$ cat src/rtl/alu32.sv
// Registered 32-bit integer ALU for the execute stage: one shared adder serves ADD, SUB and both
// compares; result, zero and signed-overflow flags are registered with a synchronous reset.
module alu32 (
   input  logic        clk,
   input  logic        reset,
   input  logic [31:0] A,
   input  logic [31:0] B,
   input  logic [2:0]  ALUControl,
   output logic [31:0] R,
   output logic        zero,
   output logic        ovf
);

   typedef enum logic [2:0] {
      OpAnd  = 3'b000,
      OpOr   = 3'b001,
      OpAdd  = 3'b010,
      OpXor  = 3'b011,
      OpNor  = 3'b100,
      OpSltu = 3'b101,
      OpSub  = 3'b110,
      OpSlt  = 3'b111
   } alu_op_e;

   alu_op_e     op;
   logic        sub_en;
   logic [31:0] b_eff;
   logic [32:0] sum_ext;
   logic [31:0] sum;
   logic        carry;
   logic        add_ovf;
   logic        lt_signed;
   logic        lt_unsigned;

   logic [31:0] r_d, r_q;
   logic        zero_d, zero_q;
   logic        ovf_d, ovf_q;

   assign op = alu_op_e'(ALUControl);

   // SUB and both compares form A + ~B + 1 on the same adder.
   assign sub_en  = (op == OpSub) || (op == OpSlt) || (op == OpSltu);
   assign b_eff   = sub_en ? ~B : B;
   assign sum_ext = {1'b0, A} + {1'b0, b_eff} + {32'b0, sub_en};
   assign sum     = sum_ext[31:0];
   assign carry   = sum_ext[32];

   // b_eff already carries the inversion, so one rule covers ADD and SUB overflow.
   assign add_ovf = (A[31] == b_eff[31]) && (sum[31] != A[31]);

   // Overflow corrects the difference sign, keeping SLT right at the extremes of the range.
   assign lt_signed   = sum[31] ^ add_ovf;
   assign lt_unsigned = ~carry;

   always_comb begin
      r_d   = 32'h0;
      ovf_d = 1'b0;
      unique case (op)
         OpAnd:  r_d = A & B;
         OpOr:   r_d = A | B;
         OpAdd: begin
            r_d   = sum;
            ovf_d = add_ovf;
         end
         OpXor:  r_d = A ^ B;
         OpNor:  r_d = ~(A | B);
         OpSltu: r_d = {31'b0, lt_unsigned};
         OpSub: begin
            r_d   = sum;
            ovf_d = add_ovf;
         end
         OpSlt:  r_d = {31'b0, lt_signed};
         default: begin
            r_d   = 32'h0;
            ovf_d = 1'b0;
         end
      endcase
      zero_d = (r_d == 32'h0);
   end

   always_ff @(posedge clk) begin
      if (!reset) begin
         r_q    <= 32'h0;
         zero_q <= 1'b1;
         ovf_q  <= 1'b0;
      end else begin
         r_q    <= r_d;
         zero_q <= zero_d;
         ovf_q  <= ovf_d;
      end
   end

   assign R    = r_q;
   assign zero = zero_q;
   assign ovf  = ovf_q;

endmodule

$ cat config.mk
export PLATFORM = ihp-sg13g2
export DESIGN_NAME = alu32
export DESIGN_NICKNAME = d
export VERILOG_FILES = /design/src/rtl/alu32.sv
export SDC_FILE = /design/constraint.sdc
export NUM_CORES = 1
export LEC_CHECK = 0
export BUFFER_PORTS_ARGS = -buffer_cell sg13g2_buf_2
export CAP_MARGIN = 10
export CELL_PAD_IN_SITES_DETAIL_PLACEMENT = 0
export CELL_PAD_IN_SITES_GLOBAL_PLACEMENT = 2
export CORE_MARGIN = 18
export CORE_UTILIZATION = 39
export CTS_CLUSTER_DIAMETER = 120
export DETAILED_ROUTE_END_ITERATION = 8
export PLACE_DENSITY_LB_ADDON = 0.1
export SLEW_MARGIN = 20
export SYNTH_ARGS = -nofsm -noshare
export SYNTH_HDL_FRONTEND = slang
export SYNTH_SLANG_ARGS = --single-unit
$ cat constraint.sdc
create_clock -name clk -period 8.45 [get_ports clk]
set_clock_uncertainty 0.1 [all_clocks]
set_input_delay 0.4225 -clock clk [delete_from_list [all_inputs] [get_ports clk]]
set_output_delay 0.4225 -clock clk [all_outputs]
set_load 0.005 [all_outputs]
==> impl_metrics.ini, run 1 <==
[cells_and_area]
multi_input_area_um2 = 9630
nets = 1366
final_core_util_pct = 42.9
layout-drive-gt1-share_pct = 9.30
seqCellArea_um2 = 1670
diodes = 0
fill_cells = 2205
syn_to_final_growth_pct = 7.80

[sta]
fmax_ghz = 0.204
drv_fanout = 0
worst_slack_ns = 3.54
slew_viol_final = 0
rsz0062_at_grt = no
tns_ns = 0
hold_viol = 0
maxSlewHeadroom_pct = 74.8
worst_pin_slew_ns = 0.631
period_minus_slack_ns = 4.91
fin_crit_sh_pct = 58.1
setup_viol = 0

[drt]
drt_wl_total_mm = 39.0
drt_first_iter_violations = 620
antenna_left = 0
post_drt_wl_per_cell_um = 30.0
drc = 0
viasPerCell = 6.74
num_vias = 8771
first_pass_iters = 5

[yosys]
ys_types = 37
synthCells = 1174
yosys_warnings = 1
syn_avg_cell_area_um2 = 10.9
synth_seq_cells = 34
ys_seq_area_share_pct = 13.1
syn_area_um2 = 12700

[global_route]
grt_pass1_vias = 8391
grt_start_max_net_pins = 9
grtUsagemetal4_pct = 0
antenna_found_initial = 0
gr-total-overflow = 0
grt.metal2_usage_pct = 25.7
grt_use_metal3_pct = 18.0
grt_pass1_wl_mm = 59.1
busiest_layer = Metal2
grt_use_total_pct = 10.7

[worst_setup_path]
crit_fanout = 8
slowest_stage = o21ai_1
end_kind = flip-flop
required_ns = 8.39
start_kind = primary input
slowest_delay_ns = 0.32
path_common_cell = buf_1
worstPathArrival_ns = 4.85
crit_family = buffers and inverters
path_buf_inv = 10
crit_cells = 25
crit_type = in -> reg

[placement]
pre_cts_ws_ns = 3.46
routabilityCongestion = 0.505
io_buffers = 102
dp_hpwl_mm = 31.6

[run_status]
status = complete, no violations

[min_path]
hold_depth = 4
hp-class = in -> reg

[clock_tree]
cts_tree = done
cts_resized = 0
cts_hold_buf = 0
clockBufferDepth = 2
cts.reportedPaths.clkPinSlew_ns = 0.03
postCtsSetupBuffers = 0
cts_made_buffers = 9
cts_root_buf = buf_8
clock_sinks = 34
htreeDepth = 3

[floorplanning]
well_tap_count = 0
die_h_um = 217
die_x_um = 217
ioPinCount = 103
die_area_um2 = 47000
core_um2 = 32100
start_util_pct = 39.8
row_count = 47

[power]
power_density_nw_per_um2 = 50.1
power_mw = 0.688
p_leak_nw = 1170
peakVddDrop_mv = 1.13

[flow_run]
max_cap_viol_count = 0
cell usage after synthesis:
| library cell | instances | area share, % |
|---|---|---|
| a21o_1 | 23 | 2.3 |
| a21oi_1 | 98 | 7.0 |
| a21oi_2 | 2 | 0.23 |
| a221oi_1 | 42 | 4.8 |
| a22oi_1 | 27 | 2.3 |
| and2_1 | 40 | 2.8 |
| and3_1 | 13 | 1.3 |
| and4_1 | 6 | 0.68 |
| buf_1 | 99 | 5.6 |
| buf_16 | 3 | 1.1 |
| buf_2 | 21 | 1.5 |
| buf_4 | 2 | 0.23 |
| buf_8 | 5 | 0.93 |
| dfrbpq_1 | 34 | 13 |
| inv_1 | 45 | 1.9 |
| inv_2 | 1 | 0.057 |
| mux2_1 | 37 | 5.3 |
| nand2_1 | 114 | 6.5 |
| nand2_2 | 1 | 0.085 |
| nand2b_1 | 21 | 1.5 |
| nand3_1 | 56 | 4.0 |
| nand3b_1 | 8 | 0.80 |
| nand4_1 | 22 | 1.9 |
| nor2_1 | 121 | 6.9 |
| nor2_2 | 2 | 0.17 |
| nor2b_1 | 38 | 2.7 |
| nor2b_2 | 1 | 0.10 |
| nor3_1 | 42 | 3.0 |
| nor4_1 | 22 | 1.9 |
| nor4_2 | 3 | 0.51 |
| o21ai_1 | 138 | 9.8 |
| or2_1 | 15 | 1.1 |
| or3_1 | 4 | 0.40 |
| or4_1 | 8 | 0.91 |
| tiehi | 1 | 0.057 |
| xnor2_1 | 32 | 3.6 |
| xor2_1 | 27 | 3.1 |
layer usage:
metal   part of all wire, %  vias up  routed length (um)
Metal5                0.095        -                  37
Metal1                    -     4340                   -
Metal3                   46      241               18100
Metal2                   50     4185               19500
Metal4                  3.5        5                1360
layout make-up:
class / count / share of cell area, %
Clock inverter: 6 / 0.238
Inverter: 46 / 1.83
Timing Repair Buffer: 209 / 12.4
Sequential cell: 34 / 12.1
Tie cell: 34 / 1.80
Multi-Input combinational cell: 963 / 70.1
Clock buffer: 9 / 1.54
worst min-delay path, delay by kind of cell:
kind	cells	cell delay [ns]
buf+inv	2	0.11
simple gates	1	0.09
compound gates	1	0.04
metrics by stage:
| step | cell area, um^2 | hold slack [ns] | std cells |
|---|---|---|---|
| floorplan | 13000 | 0.456 | 1207 |
| finish | 13700 | 0.442 | 1301 |
| detailed placement | 13500 | 0.545 | 1286 |
| global route | 13700 | 0.434 | 1301 |
| global placement | 13500 | 0.544 | 1286 |
| CTS | 13700 | 0.429 | 1301 |
path summary, 6_finish.rpt:
check | end | slack [ns] | start
worst max-delay path | zero$_SDFF_PN1_ | 3.54 | ALUControl[0]
worst min-delay path | R[30]$_SDFF_PN0_ | 0.44 | reset
where the power goes:
group | internal [mW] | switching, mW
registers | 0.236 | 0.00249
clock network | 0.0804 | 0.0534
logic | 0.118 | 0.197
total | 0.435 | 0.253
layout by cell type (no fill, tap or decap), types with 40 or more instances in the layout:
cell | netlist | final
buf_2 | 21 | 102
a21oi_1 | 98 | 98
o21ai_1 | 138 | 138
and2_1 | 40 | 40
nor3_1 | 42 | 42
inv_1 | 45 | 51
a221oi_1 | 42 | 42
buf_1 | 99 | 107
nand2_1 | 114 | 114
nor2_1 | 121 | 121
nand3_1 | 56 | 56
sequential cells by signal, summed over array words and instances, names as in the netlist:
| register | count |
|---|---|
| zero | 1 |
| R | 32 |
| ovf | 1 |
kinds of logic after synthesis:
family                 share of synthesized area (%)
AND/OR/NAND/NOR                                 37.2
AO/OA/AOI/OAI                                   26.4
buffers and inverters                           11.3
XOR/XNOR                                        6.72
multiplexers                                    5.27
flip-flops                                      13.1
other                                         0.0569
(Power assumes the default switching activity.)
==> run 2: changes to the inputs <==
--- a/config.mk
+++ b/config.mk
@@ -10,7 +10,7 @@
 export CELL_PAD_IN_SITES_DETAIL_PLACEMENT = 0
 export CELL_PAD_IN_SITES_GLOBAL_PLACEMENT = 2
 export CORE_MARGIN = 18
-export CORE_UTILIZATION = 39
+export CORE_UTILIZATION = 36
 export CTS_CLUSTER_DIAMETER = 120
 export DETAILED_ROUTE_END_ITERATION = 8
 export PLACE_DENSITY_LB_ADDON = 0.1
==> constraint.sdc (replaced) <==
create_clock -name clk -period 5.15 [get_ports clk]
set_clock_uncertainty 0.1 [all_clocks]
set_input_delay 0.2575 -clock clk [delete_from_list [all_inputs] [get_ports clk]]
set_output_delay 0.2575 -clock clk [all_outputs]
set_load 0.005 [all_outputs]
==> run 2 against run 1 <==
  * Power grew 64%
  * Via count shrank 1.2%
  * Count of clock-buffer cells in the layout is the same
  * Highest routed layer unchanged
  * Worst setup slack lost 2.6 ns
  * Largest cell class unchanged
  * Clock power grew 61%
  * Global-route usage shrank 0.43 points
  * Sequential share of layout area is the same
  * Sequential power grew 65%
==> impl_metrics.ini, run 2 (same netlist as run 1, synthesis figures left out) <==
[run_status]
status = complete, no violations

[sta]
slew_viol_final = 0
hold_viol = 0
tns_ns = 0
period_minus_slack_ns = 4.20
worst_pin_slew_ns = 0.530
fin_crit_sh_pct = 81.5
setup_viol = 0
drv_fanout = 0
worst_slack_ns = 0.953
rsz0062_at_grt = no
maxSlewHeadroom_pct = 78.9
fmax_ghz = 0.238

[drt]
num_vias = 8670
first_pass_iters = 5
drt_wl_total_mm = 40.1
route.metal4.wl_mm = 1.20
metal2Wirelength_mm = 19.9
post_drt_wl_per_cell_um = 30.8
viasPerCell = 6.66
drt_first_iter_violations = 508
wl_metal3_mm = 19.0
antenna_left = 0
drc = 0

[min_path]
hp-class = in -> reg
worstHoldStart = reset
holdPathEnd = ovf$_SDFF_PN0_
hold_depth = 3

[power]
power_density_nw_per_um2 = 82.0
p_leak_nw = 1330
peakVddDrop_mv = 1.55

[floorplanning]
start_util_pct = 36.7
well_tap_count = 0
die_area_um2 = 50300
row_count = 49
die_x_um = 224
ioPinCount = 103
core_um2 = 34800
die_h_um = 224

[flow_run]
max_cap_viol_count = 0

[worst_setup_path]
worstPathArrival_ns = 4.14
crit_fanout = 8
start_kind = primary input
crit_type = in -> reg
critPathLaunch = ALUControl[0]
required_ns = 5.10
end_kind = flip-flop

[global_route]
grt_pass1_vias = 8696
grt_use_total_pct = 10.3
grt_start_max_net_pins = 9
gr-total-overflow = 0
antenna_found_initial = 0
grt_pass1_wl_mm = 60.6

[clock_tree]
cts_tree = done
cts_hold_buf = 0
postCtsSetupBuffers = 0
clockBufferDepth = 2
htreeDepth = 3
cts_made_buffers = 9
cts.reportedPaths.clkPinSlew_ns = 0.03
clock_sinks = 34
cts_resized = 0
cts_root_buf = buf_8

[cells_and_area]
fin_area_um2 = 13700
final_cell_mix = 138 x o21ai_1, 121 x nor2_1, 114 x nand2_1, 107 x buf_1, 102 x buf_2
multi_input_area_um2 = 9630
final_core_util_pct = 39.5
layout-drive-gt1-share_pct = 9.30
seqCellArea_um2 = 1670
nets = 1366
syn_to_final_growth_pct = 7.80
diodes = 0
largest_reg_flops = 32
fill_cells = 2451
final_common_cell = o21ai_1

[placement]
pre_cts_ws_ns = 0.799
place_area_um2 = 13500
dp_hpwl_mm = 33.0
routabilityCongestion = 0.504
io_buffers = 102
run 2: cell counts in the layout (fill, tap and decap cells not counted):
Identical to the previous run, type by type.
run 2: worst max path at each step:
stage                      endpoint  slack (ns)
floorplan           zero$_SDFF_PN1_        2.01
global placement    zero$_SDFF_PN1_        0.86
detailed placement  zero$_SDFF_PN1_        0.80
CTS                 zero$_SDFF_PN1_        0.98
global route        zero$_SDFF_PN1_        0.49
finish              zero$_SDFF_PN1_        0.95
run 2: worst max-delay path, cell delays in order:
cell	delay, ns
buf_2	0.09
o21ai_1	0.32
buf_1	0.29
nand3_1	0.13
a221oi_1	0.18
or3_1	0.22
a221oi_1	0.25
o21ai_1	0.36
nand3_1	0.44
a221oi_1	0.24
o21ai_1	0.16
nand3_1	0.08
nand4_1	0.23
o21ai_1	0.28
mux2_1	0.22
o21ai_1	0.08
and2_1	0.12
nand4_1	0.11
a21oi_1	0.08
run 2: area by class of cell:
class | instances | area share (%)
tie cells | 34 | 1.80
repair buffers | 209 | 12.4
inverters | 46 | 1.83
multi-input cells | 963 | 70.1
clock buffers | 9 | 1.54
clock inverters | 6 | 0.238
flip-flops and latches | 34 | 12.1
run 2: per-layer routing:
metal / vias up / part of all wire [%] / global-route usage, %
Metal5: - / 0.10 / 0
Metal1: 4346 / - / -
Metal4: 5 / 3.0 / 0.0781
Metal2: 4110 / 50 / 24.3
Metal3: 209 / 47 / 17.5
run 2: report_power, final:
part           switching [mW]  internal [mW]
Clock                  0.0845          0.132
Sequential            0.00459          0.387
Combinational           0.323          0.195
Total                   0.412          0.713
run 2: metrics by stage:
stage	hold WS [ns]	cells	power, mW
2_1_floorplan	0.291	1207	0.770
3_3_place_gp	0.349	1286	0.911
3_5_place_dp	0.354	1286	0.908
4_1_cts	0.164	1301	1.13
5_1_grt	0.173	1301	1.20
6_report	0.172	1301	1.13
